File: src/rtl/mips_hazard_pkg.sv
// Shared types and constants for the pipeline hazard/forwarding controller.
// Forward-select encodings are consumed directly by the EX operand muxes.
package mips_hazard_pkg;

  localparam int DEF_REG_ADDR_W = 5;

  typedef logic [1:0] fwdSel_t;

  localparam fwdSel_t FWD_NONE = 2'b00;
  localparam fwdSel_t FWD_WB   = 2'b01;
  localparam fwdSel_t FWD_MEM  = 2'b10;

endpackage

File: src/rtl/hazard_unit_if.sv
// Level-signal bundle between the datapath and the hazard unit.
// Latency: none (pure wires); no backpressure, the datapath obeys Stall/Flush levels.
interface hazard_unit_if
  import mips_hazard_pkg::*;
#(
  parameter int REG_ADDR_W = DEF_REG_ADDR_W,
  parameter int CNT_W      = 32
);

  logic [REG_ADDR_W-1:0] RsD;
  logic [REG_ADDR_W-1:0] RtD;
  logic [REG_ADDR_W-1:0] RsE;
  logic [REG_ADDR_W-1:0] RtE;
  logic [REG_ADDR_W-1:0] WriteRegE;
  logic [REG_ADDR_W-1:0] WriteRegM;
  logic [REG_ADDR_W-1:0] WriteRegW;
  logic                  RegWriteE;
  logic                  RegWriteM;
  logic                  RegWriteW;
  logic                  MemtoRegE;
  logic                  MemtoRegM;
  logic                  BranchD;
  logic                  PCSrcD;
  logic                  JumpD;
  logic                  MdStartE;
  logic                  MdUseD;

  fwdSel_t               ForwardAE;
  fwdSel_t               ForwardBE;
  logic                  ForwardAD;
  logic                  ForwardBD;
  logic                  StallF;
  logic                  StallD;
  logic                  FlushD;
  logic                  FlushE;
  logic                  MdBusy;
  logic [CNT_W-1:0]      StallCount;

  // Datapath side: presents pipeline state, consumes control levels.
  modport master (
    output RsD, RtD, RsE, RtE, WriteRegE, WriteRegM, WriteRegW,
    output RegWriteE, RegWriteM, RegWriteW, MemtoRegE, MemtoRegM,
    output BranchD, PCSrcD, JumpD, MdStartE, MdUseD,
    input  ForwardAE, ForwardBE, ForwardAD, ForwardBD,
    input  StallF, StallD, FlushD, FlushE, MdBusy, StallCount
  );

  modport slave (
    input  RsD, RtD, RsE, RtE, WriteRegE, WriteRegM, WriteRegW,
    input  RegWriteE, RegWriteM, RegWriteW, MemtoRegE, MemtoRegM,
    input  BranchD, PCSrcD, JumpD, MdStartE, MdUseD,
    output ForwardAE, ForwardBE, ForwardAD, ForwardBD,
    output StallF, StallD, FlushD, FlushE, MdBusy, StallCount
  );

endinterface

File: src/rtl/hazard_fwd_sel.sv
// EX operand forward select: MEM result beats WB result, r0 never forwarded.
// Latency: combinational; no backpressure.
module hazard_fwd_sel
  import mips_hazard_pkg::*;
#(
  parameter int REG_ADDR_W = DEF_REG_ADDR_W
) (
  input  logic [REG_ADDR_W-1:0] src,
  input  logic [REG_ADDR_W-1:0] destM,
  input  logic                  weM,
  input  logic [REG_ADDR_W-1:0] destW,
  input  logic                  weW,
  output fwdSel_t               sel
);

  logic hitM;
  logic hitW;

  assign hitM = weM && (destM != '0) && (destM == src);
  assign hitW = weW && (destW != '0) && (destW == src);

  always_comb begin
    sel = FWD_NONE;
    if (hitM) begin
      sel = FWD_MEM;
    end else if (hitW) begin
      sel = FWD_WB;
    end
  end

endmodule

File: src/rtl/hazard_unit.sv
// Pipeline hazard controller: forwarding, load-use/branch/MULT-DIV stalls, flushes, stall counter.
// Latency: control outputs combinational; MdBusy/StallCount registered. No backpressure.
module hazard_unit
  import mips_hazard_pkg::*;
#(
  parameter int REG_ADDR_W = DEF_REG_ADDR_W,
  parameter int MD_LATENCY = 4,
  parameter int CNT_W      = 32
) (
  input  logic          clk,
  input  logic          reset,
  hazard_unit_if.slave  hz
);

  localparam int MD_CNT_W = $clog2(MD_LATENCY) + 1;
  localparam logic [MD_CNT_W-1:0] MD_RELOAD = MD_CNT_W'(MD_LATENCY - 1);

  logic [MD_CNT_W-1:0] mdCnt;
  logic [CNT_W-1:0]    stallCnt;

  logic mdBusy;
  logic hitE;
  logic hitMD;
  logic lwStall;
  logic branchStall;
  logic mdStall;
  logic stall;

  hazard_fwd_sel #(.REG_ADDR_W(REG_ADDR_W)) uFwdA (
    .src   (hz.RsE),
    .destM (hz.WriteRegM),
    .weM   (hz.RegWriteM),
    .destW (hz.WriteRegW),
    .weW   (hz.RegWriteW),
    .sel   (hz.ForwardAE)
  );

  hazard_fwd_sel #(.REG_ADDR_W(REG_ADDR_W)) uFwdB (
    .src   (hz.RtE),
    .destM (hz.WriteRegM),
    .weM   (hz.RegWriteM),
    .destW (hz.WriteRegW),
    .weW   (hz.RegWriteW),
    .sel   (hz.ForwardBE)
  );

  // Branch comparator in ID can only take ALUOutM; W values arrive via the regfile.
  assign hz.ForwardAD = hz.RegWriteM && (hz.WriteRegM != '0) && (hz.WriteRegM == hz.RsD);
  assign hz.ForwardBD = hz.RegWriteM && (hz.WriteRegM != '0) && (hz.WriteRegM == hz.RtD);

  // Decode sources that match the E / M destinations (r0 excluded).
  assign hitE  = (hz.WriteRegE != '0) &&
                 ((hz.WriteRegE == hz.RsD) || (hz.WriteRegE == hz.RtD));
  assign hitMD = (hz.WriteRegM != '0) &&
                 ((hz.WriteRegM == hz.RsD) || (hz.WriteRegM == hz.RtD));

  assign lwStall     = hz.MemtoRegE && hitE;
  assign branchStall = hz.BranchD && ((hz.RegWriteE && hitE) || (hz.MemtoRegM && hitMD));

  // A MULT/DIV issuing this cycle already blocks a dependent instruction in D.
  assign mdBusy  = (mdCnt != '0);
  assign mdStall = hz.MdUseD && (mdBusy || hz.MdStartE);

  assign stall = lwStall || branchStall || mdStall;

  assign hz.StallF = stall;
  assign hz.StallD = stall;
  assign hz.FlushE = stall;
  // A stalled branch/jump must not discard the fetched slot until it resolves.
  assign hz.FlushD = (hz.PCSrcD || hz.JumpD) && !stall;

  assign hz.MdBusy     = mdBusy;
  assign hz.StallCount = stallCnt;

  // Restart on a new issue even while still busy.
  always_ff @(posedge clk or negedge reset) begin
    if (!reset) begin
      mdCnt <= '0;
    end else if (hz.MdStartE) begin
      mdCnt <= MD_RELOAD;
    end else if (mdBusy) begin
      mdCnt <= mdCnt - MD_CNT_W'(1);
    end
  end

  always_ff @(posedge clk or negedge reset) begin
    if (!reset) begin
      stallCnt <= '0;
    end else if (stall && (stallCnt != '1)) begin
      stallCnt <= stallCnt + CNT_W'(1);
    end
  end

endmodule

File: src/flat_wrapper.sv
// flat-port wrapper written by rule: the top's interface ports become plain ports
module hazard_unit_flat import mips_hazard_pkg::*;
#(
  parameter int REG_ADDR_W = DEF_REG_ADDR_W,
  parameter int MD_LATENCY = 4,
  parameter int CNT_W      = 32
)
  (clk, reset, hz_RsD, hz_RtD, hz_RsE, hz_RtE, hz_WriteRegE, hz_WriteRegM, hz_WriteRegW, hz_RegWriteE, hz_RegWriteM, hz_RegWriteW, hz_MemtoRegE, hz_MemtoRegM, hz_BranchD, hz_PCSrcD, hz_JumpD, hz_MdStartE, hz_MdUseD, hz_ForwardAE, hz_ForwardBE, hz_ForwardAD, hz_ForwardBD, hz_StallF, hz_StallD, hz_FlushD, hz_FlushE, hz_MdBusy, hz_StallCount);
  hazard_unit_if #(.REG_ADDR_W(REG_ADDR_W), .CNT_W(CNT_W)) hz_i ();
  input  logic clk;
  input  logic reset;
  input wire logic [$bits(hz_i.RsD)-1:0] hz_RsD;
  input wire logic [$bits(hz_i.RtD)-1:0] hz_RtD;
  input wire logic [$bits(hz_i.RsE)-1:0] hz_RsE;
  input wire logic [$bits(hz_i.RtE)-1:0] hz_RtE;
  input wire logic [$bits(hz_i.WriteRegE)-1:0] hz_WriteRegE;
  input wire logic [$bits(hz_i.WriteRegM)-1:0] hz_WriteRegM;
  input wire logic [$bits(hz_i.WriteRegW)-1:0] hz_WriteRegW;
  input wire logic [$bits(hz_i.RegWriteE)-1:0] hz_RegWriteE;
  input wire logic [$bits(hz_i.RegWriteM)-1:0] hz_RegWriteM;
  input wire logic [$bits(hz_i.RegWriteW)-1:0] hz_RegWriteW;
  input wire logic [$bits(hz_i.MemtoRegE)-1:0] hz_MemtoRegE;
  input wire logic [$bits(hz_i.MemtoRegM)-1:0] hz_MemtoRegM;
  input wire logic [$bits(hz_i.BranchD)-1:0] hz_BranchD;
  input wire logic [$bits(hz_i.PCSrcD)-1:0] hz_PCSrcD;
  input wire logic [$bits(hz_i.JumpD)-1:0] hz_JumpD;
  input wire logic [$bits(hz_i.MdStartE)-1:0] hz_MdStartE;
  input wire logic [$bits(hz_i.MdUseD)-1:0] hz_MdUseD;
  output wire logic [$bits(hz_i.ForwardAE)-1:0] hz_ForwardAE;
  output wire logic [$bits(hz_i.ForwardBE)-1:0] hz_ForwardBE;
  output wire logic [$bits(hz_i.ForwardAD)-1:0] hz_ForwardAD;
  output wire logic [$bits(hz_i.ForwardBD)-1:0] hz_ForwardBD;
  output wire logic [$bits(hz_i.StallF)-1:0] hz_StallF;
  output wire logic [$bits(hz_i.StallD)-1:0] hz_StallD;
  output wire logic [$bits(hz_i.FlushD)-1:0] hz_FlushD;
  output wire logic [$bits(hz_i.FlushE)-1:0] hz_FlushE;
  output wire logic [$bits(hz_i.MdBusy)-1:0] hz_MdBusy;
  output wire logic [$bits(hz_i.StallCount)-1:0] hz_StallCount;
  assign hz_i.RsD = hz_RsD;
  assign hz_i.RtD = hz_RtD;
  assign hz_i.RsE = hz_RsE;
  assign hz_i.RtE = hz_RtE;
  assign hz_i.WriteRegE = hz_WriteRegE;
  assign hz_i.WriteRegM = hz_WriteRegM;
  assign hz_i.WriteRegW = hz_WriteRegW;
  assign hz_i.RegWriteE = hz_RegWriteE;
  assign hz_i.RegWriteM = hz_RegWriteM;
  assign hz_i.RegWriteW = hz_RegWriteW;
  assign hz_i.MemtoRegE = hz_MemtoRegE;
  assign hz_i.MemtoRegM = hz_MemtoRegM;
  assign hz_i.BranchD = hz_BranchD;
  assign hz_i.PCSrcD = hz_PCSrcD;
  assign hz_i.JumpD = hz_JumpD;
  assign hz_i.MdStartE = hz_MdStartE;
  assign hz_i.MdUseD = hz_MdUseD;
  assign hz_ForwardAE = hz_i.ForwardAE;
  assign hz_ForwardBE = hz_i.ForwardBE;
  assign hz_ForwardAD = hz_i.ForwardAD;
  assign hz_ForwardBD = hz_i.ForwardBD;
  assign hz_StallF = hz_i.StallF;
  assign hz_StallD = hz_i.StallD;
  assign hz_FlushD = hz_i.FlushD;
  assign hz_FlushE = hz_i.FlushE;
  assign hz_MdBusy = hz_i.MdBusy;
  assign hz_StallCount = hz_i.StallCount;
  hazard_unit #(.REG_ADDR_W(REG_ADDR_W), .MD_LATENCY(MD_LATENCY), .CNT_W(CNT_W)) u_core (.clk(clk), .reset(reset), .hz(hz_i));
endmodule
File: config.mk
export PLATFORM = ihp-sg13g2
export DESIGN_NAME = hazard_unit_flat
export DESIGN_NICKNAME = d
export VERILOG_FILES = /design/src/rtl/mips_hazard_pkg.sv /design/src/rtl/hazard_unit_if.sv /design/src/rtl/hazard_fwd_sel.sv /design/src/rtl/hazard_unit.sv /design/src/flat_wrapper.sv
export SDC_FILE = /design/constraint.sdc
export NUM_CORES = 1
export LEC_CHECK = 0
export BUFFER_PORTS_ARGS = -buffer_cell sg13g2_buf_2
export CAP_MARGIN = 20
export CORE_ASPECT_RATIO = 0.8
export CORE_MARGIN = 25
export CORE_UTILIZATION = 40
export DETAILED_ROUTE_END_ITERATION = 10
export GPL_TIMING_DRIVEN = 0
export PLACE_DENSITY = 0.63
export SYNTH_ARGS = -nofsm -noshare
export SYNTH_HDL_FRONTEND = slang
export SYNTH_SLANG_ARGS = --single-unit
File: constraint.sdc
create_clock -name clk -period 3.2 [get_ports clk]
set_clock_uncertainty 0.05 [all_clocks]
set_input_delay 0.16 -clock clk [delete_from_list [all_inputs] [get_ports clk]]
set_output_delay 0.16 -clock clk [all_outputs]
set_load 0.02 [all_outputs]
File: ihp-sg13g2_excerpts/config.mk
# From ihp-sg13g2/config.mk (excerpt)
# The design's config.mk overrides what is set with ?=.
export DONT_USE_CELLS += \
sg13g2_lgcp_1 \
sg13g2_sighold \
sg13g2_slgcp_1 \
sg13g2_dfrbp_2
export IO_PLACER_V ?= Metal2
export IO_PLACER_H ?= Metal3
export MIN_ROUTING_LAYER    ?= Metal2
export MAX_ROUTING_LAYER    ?= Metal5
File: ihp-sg13g2_excerpts/tech.lef
# From ihp-sg13g2/lef/sg13g2_tech.lef (excerpt)
LAYER Metal1
  TYPE ROUTING ;
  DIRECTION HORIZONTAL ;
  PITCH 0.42 ;
  WIDTH 0.16 ;
END Metal1
LAYER Metal2
  TYPE ROUTING ;
  DIRECTION VERTICAL ;
  PITCH 0.48 ;
  WIDTH 0.20 ;
END Metal2
LAYER Metal3
  TYPE ROUTING ;
  DIRECTION HORIZONTAL ;
  PITCH 0.42 ;
  WIDTH 0.20 ;
END Metal3
LAYER Metal4
  TYPE ROUTING ;
  DIRECTION VERTICAL ;
  PITCH 0.48 ;
  WIDTH 0.20 ;
END Metal4
LAYER Metal5
  TYPE ROUTING ;
  DIRECTION HORIZONTAL ;
  PITCH 0.42 ;
  WIDTH 0.20 ;
END Metal5
# From ihp-sg13g2/lef/sg13g2_stdcell.lef (excerpt)
SITE CoreSite
  CLASS CORE ;
  SIZE 0.48 BY 3.78 ;
END CoreSite
File: ihp-sg13g2_excerpts/setRC.tcl
# From ihp-sg13g2/setRC.tcl (excerpt)
# Resistance in kohm and capacitance in pF, per um of wire. Final timing uses extracted values instead.
set_layer_rc -layer Metal2 -resistance 2.53519E-03 -capacitance 1.69121E-04
set_layer_rc -layer Metal3 -resistance 1.54329E-03 -capacitance 1.82832E-04
set_layer_rc -layer Metal4 -resistance 6.31424E-04 -capacitance 1.66454E-04
set_layer_rc -layer Metal5 -resistance 6.84051E-04 -capacitance 8.57431E-05
set_wire_rc -signal -resistance 2.07259E-03 -capacitance 1.73072E-04
set_wire_rc -clock -resistance 2.48603E-03 -capacitance 1.44812E-04
File: ihp-sg13g2_excerpts/cells.lib
/* Parts of the Liberty data used for synthesis and timing (excerpt, values as in the source).
   Cells: for some kinds of gate, the type with the most total area after synthesis of the first
   run. Some cells of the worst setup path after synthesis of the first run are included. Delay
   tables are given for some arcs of that path, cut to the rows and columns near its slews and
   loads. Where several tables fit an arc's edges, the slowest sets its delay; tables that set no
   delay on this path are left out. Further tables are examples, with their first few index points
   only. Other cells, attributes and tables are omitted. */
/* ihp-sg13g2/lib/sg13g2_stdcell_typ_1p20V_25C.lib */
library (sg13g2_stdcell_typ_1p20V_25C) {
  delay_model : table_lookup;
  capacitive_load_unit (1,pf);
  leakage_power_unit : "1pW";
  time_unit : "1ns";
  voltage_unit : "1V";
  nom_temperature : 25;
  nom_voltage : 1.2;
  operating_conditions (sg13g2_stdcell_typ_1p20V_25C) {
    process : 1;
    temperature : 25;
    voltage : 1.2;
  }
  power_lut_template (POWER_7x7ds1) {
    variable_1 : input_transition_time;
    variable_2 : total_output_net_capacitance;
  }
  lu_table_template (TIMING_DELAY_7x7ds1) {
    variable_1 : input_net_transition;
    variable_2 : total_output_net_capacitance;
  }
  power_lut_template (passive_POWER_7x1ds1) {
    variable_1 : input_transition_time;
  }
  cell (sg13g2_and4_1) {
    area : 14.5152;
    pin (X) {
      direction : "output";
      function : "(A*B*C*D)";
      timing () {
        related_pin : "D";
        timing_sense : positive_unate;
        timing_type : combinational;
        cell_rise (TIMING_DELAY_7x7ds1) {
          index_1 ("0.0966, 0.174");
          index_2 ("0.001, 0.0234");
          values ( \
            "0.167619, 0.250848", \
            "0.188147, 0.272422" \
          );
        }
      }
    }
    pin (A) {
      direction : "input";
      capacitance : 0.00236977;
    }
    pin (B) {
      direction : "input";
      capacitance : 0.00249579;
    }
    pin (C) {
      direction : "input";
      capacitance : 0.00249119;
    }
    pin (D) {
      direction : "input";
      capacitance : 0.00249915;
    }
  }
  cell (sg13g2_dfrbpq_1) {
    area : 48.9888;
    cell_leakage_power : 510.516;
    pin (Q) {
      direction : "output";
      function : "IQ";
      timing () {
        related_pin : "CLK";
        timing_sense : non_unate;
        timing_type : rising_edge;
        cell_rise (TIMING_DELAY_7x7ds1) {
          index_1 ("0.0186, 0.0966");
          index_2 ("0.001, 0.0234, 0.039, 0.0648");
          values ( \
            "0.156312, 0.221556, 0.264872, 0.336742", \
            "0.193883, 0.259702, 0.303134, 0.374646" \
          );
        }
      }
    }
    pin (CLK) {
      direction : "input";
      capacitance : 0.00276968;
      internal_power () {
        rise_power (passive_POWER_7x1ds1) {
          index_1 ("0.0186, 0.0966");
          values ( \
            "0.0110468, 0.0106605" \
          );
        }
      }
    }
    pin (D) {
      direction : "input";
      capacitance : 0.00141962;
    }
    pin (RESET_B) {
      direction : "input";
      capacitance : 0.00508666;
    }
    ff (IQ,IQN) {
      clear : "RESET_B'";
      clocked_on : "CLK";
      next_state : "D";
    }
  }
  cell (sg13g2_nand2_1) {
    area : 7.2576;
    cell_leakage_power : 81.2456;
    pin (Y) {
      direction : "output";
      function : "!(A*B)";
    }
    pin (A) {
      direction : "input";
      capacitance : 0.00288593;
    }
    pin (B) {
      direction : "input";
      capacitance : 0.00297812;
    }
  }
  cell (sg13g2_nand3_1) {
    area : 9.072;
    pin (Y) {
      direction : "output";
      function : "!(A*B*C)";
      timing () {
        related_pin : "C";
        timing_sense : negative_unate;
        timing_type : combinational;
        cell_fall (TIMING_DELAY_7x7ds1) {
          index_1 ("0.0186, 0.0966");
          index_2 ("0.001, 0.0234");
          values ( \
            "0.0571511, 0.192513", \
            "0.0828929, 0.223763" \
          );
        }
      }
    }
    pin (A) {
      direction : "input";
      capacitance : 0.00287977;
    }
    pin (B) {
      direction : "input";
      capacitance : 0.00300949;
    }
    pin (C) {
      direction : "input";
      capacitance : 0.00297917;
    }
  }
  cell (sg13g2_nor3_1) {
    area : 9.072;
    cell_leakage_power : 95.0841;
    pin (Y) {
      direction : "output";
      function : "!(A+B+C)";
    }
    pin (A) {
      direction : "input";
      capacitance : 0.00301098;
    }
    pin (B) {
      direction : "input";
      capacitance : 0.00302226;
    }
    pin (C) {
      direction : "input";
      capacitance : 0.00289876;
    }
  }
  cell (sg13g2_nor4_2) {
    area : 21.7728;
    pin (Y) {
      direction : "output";
      function : "!(A+B+C+D)";
      timing () {
        related_pin : "B";
        timing_sense : negative_unate;
        timing_type : combinational;
        cell_rise (TIMING_DELAY_7x7ds1) {
          index_1 ("0.0186, 0.0966, 0.174");
          index_2 ("0.001, 0.0468");
          values ( \
            "0.106402, 0.381209", \
            "0.131772, 0.407908", \
            "0.148284, 0.429142" \
          );
        }
      }
    }
    pin (A) {
      direction : "input";
      capacitance : 0.00575888;
    }
    pin (B) {
      direction : "input";
      capacitance : 0.00571716;
    }
    pin (C) {
      direction : "input";
      capacitance : 0.00567206;
    }
    pin (D) {
      direction : "input";
      capacitance : 0.00553397;
    }
  }
  cell (sg13g2_o21ai_1) {
    area : 9.072;
    pin (Y) {
      direction : "output";
      function : "!((A1+A2)*B1)";
      timing () {
        related_pin : "B1";
        timing_sense : negative_unate;
        timing_type : combinational;
        when : "(!A1 * A2)";
        cell_fall (TIMING_DELAY_7x7ds1) {
          index_1 ("0.0186, 0.0966");
          index_2 ("0.001, 0.0234, 0.039");
          values ( \
            "0.0305325, 0.125421, 0.189685", \
            "0.0513187, 0.164905, 0.230136" \
          );
        }
      }
    }
    pin (A1) {
      direction : "input";
      capacitance : 0.00337155;
    }
    pin (A2) {
      direction : "input";
      capacitance : 0.0033406;
    }
    pin (B1) {
      direction : "input";
      capacitance : 0.00320963;
    }
  }
  cell (sg13g2_xor2_1) {
    area : 14.5152;
    cell_leakage_power : 184.817;
    pin (X) {
      direction : "output";
      function : "(A^B)";
      internal_power () {
        related_pin : "B";
        rise_power (POWER_7x7ds1) {
          index_1 ("0.0186, 0.0966, 0.174");
          index_2 ("0.001, 0.0234");
          values ( \
            "0.00742155, 0.00698425", \
            "0.00669373, 0.00663575", \
            "0.00653117, 0.00655329" \
          );
        }
      }
    }
    pin (A) {
      direction : "input";
      capacitance : 0.00574527;
    }
    pin (B) {
      direction : "input";
      capacitance : 0.00513561;
    }
  }
}
Cells and area after synthesis of the first run, for the excerpt's cell types --
Instances and area:
- dfrbpq_1 | count 35, area of all instances 1714.6 µm²
- xor2_1 | count 44, area of all instances 638.7 µm²
- nor3_1 | count 21, area of all instances 190.5 µm²
- nand2_1 | count 20, area of all instances 145.2 µm²
- nand3_1 | count 10, area of all instances 90.7 µm²
- o21ai_1 | count 9, area of all instances 81.6 µm²
- nor4_2 | count 1, area of all instances 21.8 µm²
- and4_1 | count 1, area of all instances 14.5 µm²
- other types (19) | count 104, area of all instances 1112.2 µm²
- total | count 245, area of all instances 4009.8 µm²

Worst setup path after synthesis of the first run, arc by arc --
Ideal clock, no wire load.
Launch: path type register -> register, clock arrival at the launching flip-flop 0.0000 ns
Arc by arc:
- dfrbpq_1 | timing arc CLK to Q, transitions rise to rise, slew at the input 0.0000 ns, fanout 4, load capacitance 0.0315 pF, cell delay 0.2348 ns
- and4_1 | timing arc D to X, transitions rise to rise, slew at the input 0.1354 ns, fanout 2, load capacitance 0.0062 pF, cell delay 0.1973 ns
- nand3_1 | timing arc C to Y, transitions rise to fall, slew at the input 0.0530 ns, fanout 4, load capacitance 0.0141 pF, cell delay 0.1490 ns
- nor4_2 | timing arc B to Y, transitions fall to rise, slew at the input 0.1512 ns, fanout 3, load capacitance 0.0085 pF, cell delay 0.1894 ns
- nor2b_1 | timing arc B_N to Y, transitions rise to rise, slew at the input 0.1608 ns, fanout 1, load capacitance 0.0033 pF, cell delay 0.1368 ns
- o21ai_1 | timing arc B1 to Y, transitions rise to fall, slew at the input 0.0524 ns, fanout 6, load capacitance 0.0201 pF, cell delay 0.1272 ns
- nor3_2 | timing arc C to Y, transitions fall to rise, slew at the input 0.1359 ns, fanout 1, load capacitance 0.0051 pF, cell delay 0.0966 ns
- mux2_1 | timing arc S to X, transitions rise to fall, slew at the input 0.0862 ns, fanout 1, load capacitance 0.0014 pF, cell delay 0.1688 ns
At the end point: arrival 1.3000 ns, data required time 3.0277 ns, path slack 1.7276 ns

==> results.ini, run 1 <==
[clocking]
postCtsSetupBuffers=0
cts_max_path_buffers=2
cts.htree.levels=3
cts_resized=0
cts_tree=built
ctsRootBufferMaster=buf_4
clkSinkCount=35
ctsHoldBuffers=0
insertion_delay_ps=220
cts-buffers-inserted=9
clk_pin_slew_ps=40

[worst_hold_path]
min_path_type=input pin to register
hold_depth=2

[yosys]
yosys.area.top_type_share_pct=42.8
synth.distinct_cells=27
syn_inst=245
syn_avg_cell_area_um2=16.4
synth_xor_area_share_pct=23.9
post-synth-top-area-cell=dfrbpq_1
synth_comb_area_leader=XOR/XNOR gates
synth_compound_area_share_pct=3.75
synth_area_leaders=dfrbpq_1 43%, xor2_1 16%, xnor2_1 8.0%
synthSimpleGateAreaFrac_pct=22.9
synth_area_mm2=0.00401
seq_area_frac_synth_pct=42.8
muxShareOfSynthArea_pct=1.36
ys_seq_elements=35
syn_nets=292
yosysWarnings=1

[worst_setup_path]
cp.arrival_ps=2030
worstSetupPathType=register to register
reg2regPathDepth=11
cp_cell_sequence=and4_1, nand3_1, nor4_2, nand2_1, o21ai_1, buf_8, buf_1, buf_8, buf_1, nand2b_1, xnor2_1
start_kind=register
cp_slowest_cell=nor4_2
critPathRequiredTime_ps=3240
end_kind=register
critPathMaxFanout=8
cp_top_family=simple AND/OR/NAND/NOR gates
max_stage_delay_ps=230
cp.depth=11
critical_path_buf_inv_count=4

[placement]
dp_hpwl_mm=8.14
place_congestion=0.501
place_area_mm2=0.00489
dp_slack_ps=1190
dpl.cell_count=344
io_buffer_count=89

[global_routing]
grt_max_degree=9
grt_overflow=0
grt_pass1_wl_mm=14.1
grt_usage_pct=5.70
antenna_found_initial=0
grt_pass1_vias=2078

[floorplan]
io_pins=90
rows=23
design.core.area_mm2=0.00968
initial_core_util_pct=41.4
tap_cells=0
dieArea_mm2=0.0226
die_h_um=140
die_x_um=162

[layout]
nNetsFinal=402
stdcell_count=358
syn_to_final_growth_pct=25.9
most-common-layout-cells=91 x buf_2, 44 x xor2_1, 35 x dfrbpq_1
drive_above_1_share_pct=29.6
post-route-util_pct=52.1
diodes=0
post-route-cell-area_mm2=0.00505
final_common_cell=buf_2

[timing]
report.final.slew_viol_count=0
fin_crit_ps=1990
slew_headroom_pct=85.3
rsz0062_at_grt=no
finalCritPeriodShare_pct=62.2
tightest_slew_ps=369
setup_ws_ps=1210
hold_viol_final=0
tns_ps=0
drv_fanout=0
fmax_ghz=0.503
finalSetupViolCount=0

[routing]
routed_wirelength_mm=9.47
wl_per_cell_um=26.4
drc=0
ant_nets=0
drt-initial-drc-count=77
vias=1964
firstDrtPassIters=4
vias_per_cell=5.49

[status]
outcome=finished, final reports clean

[power_and_ir_drop]
irDropWorstVdd_mv=1.96
power.leakage_nw=311
cellPowerDensity_mw_per_mm2=217

[job]
cap_violations=0

[worst register-to-register path, stage delays in order (launching register included)]
cell and delay (ps):
dfrbpq_1 220, and4_1 200, nand3_1 180, nor4_2 230, nand2_1 100, o21ai_1 70
buf_8 110, buf_1 190, buf_8 130, buf_1 180, nand2b_1 120, xnor2_1 90
[cell families (layout without fill, tap and decap cells)]
group,Yosys count,after routing
simple gates,99,99
xor+xnor,66,66
flops,35,35
buf+inv,27,140
compound gates,15,15
mux,3,3
[layout make-up]
cell class,count,area [µm²]
flip-flops and latches,35,1710
plain buffers,9,118
clock buffers,9,131
fillers,573,4630
inverters,18,98.0
repair buffers,99,880
multi-input cells,183,2080
clock inverters,5,27.2
[metrics by stage]
step	hold WS, ps	power (mW)
2_1_floorplan	169	0.797
3_3_place_gp	224	0.893
3_5_place_dp	230	0.900
4_1_cts	21.1	1.11
5_1_grt	22.9	1.15
6_report	29.7	1.10
[final timing paths]
kind / startpoint / to / slack, ps
worst min-delay path: hz_MdStartE / u_core.mdCnt[2] / 30
max in group asynchronous: reset / u_core.hz.StallCount[18] / 2280
worst max register to register: u_core.hz.StallCount[3] / u_core.hz.StallCount[16] / 1210
min in group asynchronous: reset / u_core.hz.StallCount[8] / 260
worst min register to register: u_core.mdCnt[2] / u_core.mdCnt[1] / 240
worst max-delay path: u_core.hz.StallCount[3] / u_core.hz.StallCount[16] / 1210
[report_power, final]
group | internal, mW | switching (mW)
logic | 0.100 | 0.112
clock network | 0.108 | 0.101
registers | 0.645 | 0.0307
total | 0.853 | 0.244
[registers in the layout (all words and copies together), names as in the netlist]
signal / count
u_core.hz.StallCount: 32
u_core.mdCnt: 3
[routing by layer]
metal | wire (µm) | global-route usage [%] | part of all wire [%]
Metal4 | 68 | 0 | 0.72
Metal2 | 5440 | 14.6 | 58
Metal5 | 0 | 0 | 0
Metal3 | 3950 | 8.83 | 42
[synthesized netlist by cell type, drive strengths merged]
library cell / n
dfrbpq: 35
nor3: 22
and4: 1
inv: 18
nand2: 20
nor4: 12
nor2b: 1
xnor2: 22
o21ai: 9
xor2: 44
buf: 9
a21oi: 3
or2: 2
or3: 1
a22oi: 1
mux2: 3
nand2b: 3
nand4: 5
a21o: 2
nand3: 10
nor2: 17
or4: 5
No activity file was read; power rests on OpenSTA's default activity.
==> run 2: changes to the inputs <==
- ABC_AREA: not set -> 1
- PLACE_DENSITY: 0.63 -> 0.64
- clock period: 3.2 -> 1.65 ns (I/O delays scaled with it)
==> run 2 against run 1 <==
Net effect: the run now ends with setup timing unresolved; global-route usage rose by 1.6 points; flip-flop and latch count did not move; worst hold slack improved by 160 ps; largest cell class unchanged; clock power rose by 110%; combinational power rose to 2.8 times the previous value; register-to-register slack got worse by 1800 ps; first-iteration DRC count rose to 3.1 times the previous value; non-clock buffer count rose by 102; design area rose by 32%; critical endpoint is now u_core.hz.StallCount[4].
==> results.ini, run 2 <==
[yosys]
synthTopCellsByCount=45 x xnor2_1, 39 x inv_1, 35 x dfrbpq_1, 35 x nand2_1, 33 x o21ai_1
syn_avg_cell_area_um2=14.6
yosys_most_used_dff=dfrbpq_1
synth_area_mm2=0.00440
syn_nets=348
seq_area_frac_synth_pct=39.0
yosysWarnings=1
ys_seq_elements=35
synth.distinct_cells=23
syn_inst=301
post-synth-top-area-cell=dfrbpq_1
yosys.area.top_type_share_pct=39.0
post-synth-top-count-cell=xnor2_1
synth_area_leaders=dfrbpq_1 39%, xnor2_1 15%, o21ai_1 6.8%

[worst_setup_path]
reg2regPathDepth=18
max_stage_delay_ps=210
r2r_end=u_core.hz.StallCount[4]
endpoint=u_core.hz.StallCount[4]
worstSetupPathType=register to register
ff2ff_setup_slack_ps=-570
cp_cell_sequence=inv_4, nor3_2, nand4_1, nor3_2, buf_1, nand4_1, nor3_2, nand4_1, buf_2, nor3_2, nand4_1, buf_1, nand2_2, buf_16, buf_16, buf_16, nand2_2, o21ai_1
critPathMaxFanout=8
cp.arrival_ps=2260
cp_slowest_cell=dfrbpq_2
cp.depth=18
start_kind=register
cp_top_family=simple AND/OR/NAND/NOR gates
r2r_start=u_core.hz.StallCount[2]
end_kind=register
critPathRequiredTime_ps=1690
critical_path.startpoint=u_core.hz.StallCount[2]
critical_path_buf_inv_count=7

[clocking]
clkSinkCount=35
clk_pin_slew_ps=40
cts-buffers-inserted=9
ctsRootBufferMaster=buf_4
cts_max_path_buffers=2
insertion_delay_ps=230
cts.htree.levels=3
cts_tree=built

[timing]
rsz0062_at_grt=yes
holdWs_ps=192
slew_headroom_pct=90.1
fin_crit_ps=2220
tightest_slew_ps=248
drv_fanout=0
finalCritPeriodShare_pct=134
fmax_ghz=0.451
setup_ws_ps=-569
hold_viol_final=0
finalSetupViolCount=32
report.final.slew_viol_count=0

[power_and_ir_drop]
power.leakage_nw=294
p_total_mw=2.29
cellPowerDensity_mw_per_mm2=344
irDropWorstVdd_mv=7.68

[routing]
ant_nets=0
routed_wirelength_mm=12.9
vias_per_cell=5.52
drt-initial-drc-count=235
drc=0
wl_per_cell_um=25.0
firstDrtPassIters=4
vias=2852

[layout]
drive_above_1_share_pct=32.3
syn_to_final_growth_pct=51.3
largest_reg_flops=32
final_common_cell=buf_1
diodes=0
most-common-layout-cells=101 x buf_1, 95 x buf_2, 45 x xnor2_1
stdcell_count=517
nNetsFinal=559

[floorplan]
rows=24
die_h_um=144
io_pins=90
die_x_um=167
tap_cells=0
initial_core_util_pct=41.6
design.core.area_mm2=0.0106
dieArea_mm2=0.0240

[placement]
dpl.cell_count=401
dp_hpwl_mm=8.83
io_buffer_count=89
place_congestion=0.498

[global_routing]
grt_usage_pct=7.33
grt_max_degree=9
antenna_found_initial=0
grt_pass1_vias=2932
grt_overflow=0
grt_pass1_wl_mm=19.6

[status]
outcome=complete, but fails checks
violations=setup timing

[worst_hold_path]
min_path_type=input pin to async pin

[job]
cap_violations=0

-- run 2: cell count changes after synthesis, sizes merged, moves of 3 or more --
| cell | previous run | this run |
|---|---|---|
| a21oi | 3 | 7 |
| nand2 | 20 | 42 |
| nor4 | 12 | 6 |
| xnor2 | 22 | 45 |
| xor2 | 44 | 14 |
| mux2 | 3 | 0 |
| inv | 18 | 39 |
| nand4 | 5 | 11 |
| nor3 | 22 | 15 |
| nor2b | 1 | 4 |
| o21ai | 9 | 33 |
| or4 | 5 | 0 |
-- run 2: repair_timing --
item                                    CTS  global route
hold buffers                              1             0
pin swaps                                16            22
resized for setup                        44            22
endpoints found under the hold margin     2             0
setup buffers                           117            20
endpoints found under the setup margin   32            36
-- run 2: worst reg2reg max path: cells and delay by family, from the launching register on --
family	cells	stage delay (ps)
simple gates	10	1160
buf+inv	7	600
flops	1	210
compound gates	1	50
-- run 2: where the power goes --
group	internal [mW]	switching (mW)
logic	0.299	0.286
registers	1.23	0.0388
clock network	0.222	0.211
-- run 2: cell families after synthesis --
logic type	after synthesis	synth area share (%)
XOR/XNOR	59	19.5
AO/OA/AOI/OAI	44	9.32
buffers and inverters	49	9.20
flip-flops	35	39.0
AND/OR/NAND/NOR	114	23.0
-- run 2: worst min-delay path by stage --
stage | slack [ps] | endpoint | cells after the start
CTS | 180 | u_core.hz.StallCount[9] | 2
finish | 190 | u_core.hz.StallCount[9] | 2
floorplan | 90 | u_core.mdCnt[2] | 1
global route | 190 | u_core.hz.StallCount[19] | 2
detailed placement | 180 | u_core.mdCnt[2] | 2
global placement | 180 | u_core.mdCnt[2] | 2
-- run 2: stage by stage --
step / setup WS (ps) / utilization [%] / cell area (µm²) / TNS [ps]
finish: -569 / 62.9 / 6660 / -16760
global route: -723 / 62.9 / 6660 / -21790
CTS: -464 / 61.5 / 6500 / -13530
detailed placement: -1290 / 50.2 / 5310 / -35960
global placement: -745 / 49.4 / 5230 / -22290
floorplan: -420 / - / 4420 / -12220
-- run 2: cell type report --
type	instances	area, µm²
multi-input combinational	217	2400
clock buffer	11	145
clock inverter	5	27.2
fill	549	3930
buffer	9	234
timing repair buffer	201	1900
inverter	39	223
sequential	35	1720
-- run 2: routing by layer --
layer   vias up  global-route usage, %  share of wire (%)  routed length [µm]
Metal5        -                      0                  0                   0
Metal4        0                  0.136                4.6                 598
Metal3      108                   9.91                 37                4740
Metal2     1310                   20.8                 59                7570
Metal1     1434                      -                  -                   -
==> run 3: changes to the inputs <==
- PLACE_DENSITY: 0.64 -> 0.63
- SYNTH_HIERARCHICAL: not set -> 1
==> run 3 against run 2 <==
Net effect: synthesized cell count rose by 30%; the flow still finishes with violations (setup timing); final cell count rose by 18%; first-iteration DRC count rose by 17%; utilization fell by 0.91 points; clock power barely moved; maximum frequency rose by 1.7%; design area rose by 7.3%; register-to-register slack improved by 40 ps; sequential power barely moved; power fell by 0.62%; critical path depth fell by 2; combinational power rose by 0.7%.
==> results.ini, run 3 <==
[routing]
wl_metal2_mm=7.37
wl_per_cell_um=24.1
ant_nets=0
vias=3323
routed_wirelength_mm=14.6
dr_wl_metal4_um=810
route.metal3.wl_mm=6.44
drt-initial-drc-count=276
vias_per_cell=5.47
drc=0
routed.top_layer=Metal4
firstDrtPassIters=5

[status]
violations=setup timing
outcome=complete, but fails checks

[layout]
final_common_cell=buf_1
fill_cells=625
nNetsFinal=650
post-route-util_pct=62.0
post-route-cell-area_mm2=0.00714
largest_reg_flops=32
most-common-layout-cells=100 x buf_1, 93 x buf_2, 70 x inv_1
syn_to_final_growth_pct=48.9
drive_above_1_share_pct=30.8
diodes=0

[timing]
finalSetupViolCount=32
report.final.slew_viol_count=0
setup_ws_ps=-532
finalCritPeriodShare_pct=132
drv_fanout=0
fmax_ghz=0.458
tightest_slew_ps=332
tns_ps=-15340
holdWs_ps=102
hold_viol_final=0
fin_crit_ps=2180
slew_headroom_pct=86.8
rsz0062_at_grt=yes

[yosys]
synthTopCellsByCount=84 x nand2_1, 66 x inv_1, 35 x dfrbpq_1, 35 x nor2_1, 33 x nand3_1
yosys_most_used_dff=dfrbpq_1
synth.distinct_cells=28
synth_area_leaders=dfrbpq_1 36%, nand2_1 13%, inv_1 7.5%
seq_area_frac_synth_pct=35.8
post-synth-top-count-cell=nand2_1
ys_seq_elements=35
yosysWarnings=6
yosys.area.top_type_share_pct=35.8
syn_avg_cell_area_um2=12.2
synth_area_mm2=0.00480
syn_nets=439
syn_inst=392
post-synth-top-area-cell=dfrbpq_1

[clocking]
ctsRootBufferMaster=buf_4
cts_tree=built
cts.htree.levels=3
clkSinkCount=35
insertion_delay_ps=220
cts-buffers-inserted=9
cts_max_path_buffers=2
clk_pin_slew_ps=40

[worst_setup_path]
r2r_end=u_core/hz.StallCount[17]
worstSetupPathType=register to register
end_kind=register
ff2ff_setup_slack_ps=-530
start_kind=register
reg2regPathDepth=16
critPathMaxFanout=5
r2r_start=u_core/hz.StallCount[1]
critPathRequiredTime_ps=1700
cp.arrival_ps=2230

[global_routing]
grt_pass1_wl_mm=22.1
antenna_found_initial=0
grt_pass1_vias=3365
grt_usage_pct=7.66
grt_max_degree=9
grt_overflow=0

[floorplan]
dieArea_mm2=0.0255
die_x_um=172
die_h_um=148
initial_core_util_pct=41.6
io_pins=90
rows=25
tap_cells=0
design.core.area_mm2=0.0115

[power_and_ir_drop]
p_total_mw=2.28
irDropWorstVdd_mv=7.44
power.leakage_nw=319
cellPowerDensity_mw_per_mm2=319

[placement]
place_congestion=0.550
place_area_mm2=0.00572
io_buffer_count=89
dp_hpwl_mm=10.2

[worst_hold_path]
min_path_type=input pin to async pin

[job]
cap_violations=0

==> run 3: worst max-delay path by stage <==
stage,from,to
3_3_place_gp,u_core/hz.StallCount[0],u_core/hz.StallCount[4]
4_1_cts,u_core/hz.StallCount[0],u_core/hz.StallCount[8]
6_report,u_core/hz.StallCount[1],u_core/hz.StallCount[17]
3_5_place_dp,u_core/hz.StallCount[0],u_core/hz.StallCount[26]
5_1_grt,u_core/hz.StallCount[1],u_core/hz.StallCount[2]
2_1_floorplan,u_core/hz.StallCount[1],u_core/hz.StallCount[28]
==> run 3: timing repair <==
action	CTS	global route
endpoints found under the hold margin	1	0
hold buffers	1	0
setup buffers	104	20
setup endpoints to repair	36	36
pin swaps	20	28
resized for setup	49	38
==> run 3: metrics by stage <==
step | worst slack, ps | cells
floorplan | -289 | 392
global placement | -677 | 481
detailed placement | -901 | 495
CTS | -450 | 608
global route | -601 | 608
finish | -532 | 608
==> run 3: cell families (layout without fill, tap and decap cells) <==
logic type | count (synthesis) | in the layout | synth area share [%]
and+or+nand+nor | 211 | 211 | 37.5
buffers and inverters | 80 | 296 | 10.3
AOI/OAI and AO/OA | 36 | 36 | 7.33
DFF | 35 | 35 | 35.8
xor gates and xnor gates | 30 | 30 | 9.08
==> run 3: final cells by class <==
cell class                 instances  area (µm²)  area share (%)
multi-input combinational        277        2760            38.6
timing repair buffer             200        1920            26.9
sequential                        35        1730            24.2
inverter                          68         379            5.31
buffer                            12         180            2.52
clock buffer                      11         145            2.03
clock inverter                     5        27.2           0.381
==> run 3: worst max-delay path: stages (launching register included) <==
cell and delay (ps):
dfrbpq_2 190, nand2_2 70, nor3_2 130, buf_1 100
nand3_1 140, buf_2 130, nor3_2 100, nand4_1 160
buf_1 120, nor3_2 90, nand4_1 180, nor3_2 140
nand3_1 130, nor3_2 120, buf_8 110, nor2b_2 30
a21oi_2 50
==> run 3: where the power goes <==
part,switching [mW],internal (mW)
Clock,0.211,0.222
Combinational,0.310,0.278
Sequential,0.0337,1.22
==> run 3: routing by layer <==
| metal | up-vias | GRT usage [%] |
|---|---|---|
| Metal5 | - | 0 |
| Metal4 | 0 | 0.600 |
| Metal3 | 133 | 12.4 |
| Metal2 | 1498 | 18.3 |
| Metal1 | 1692 | - |
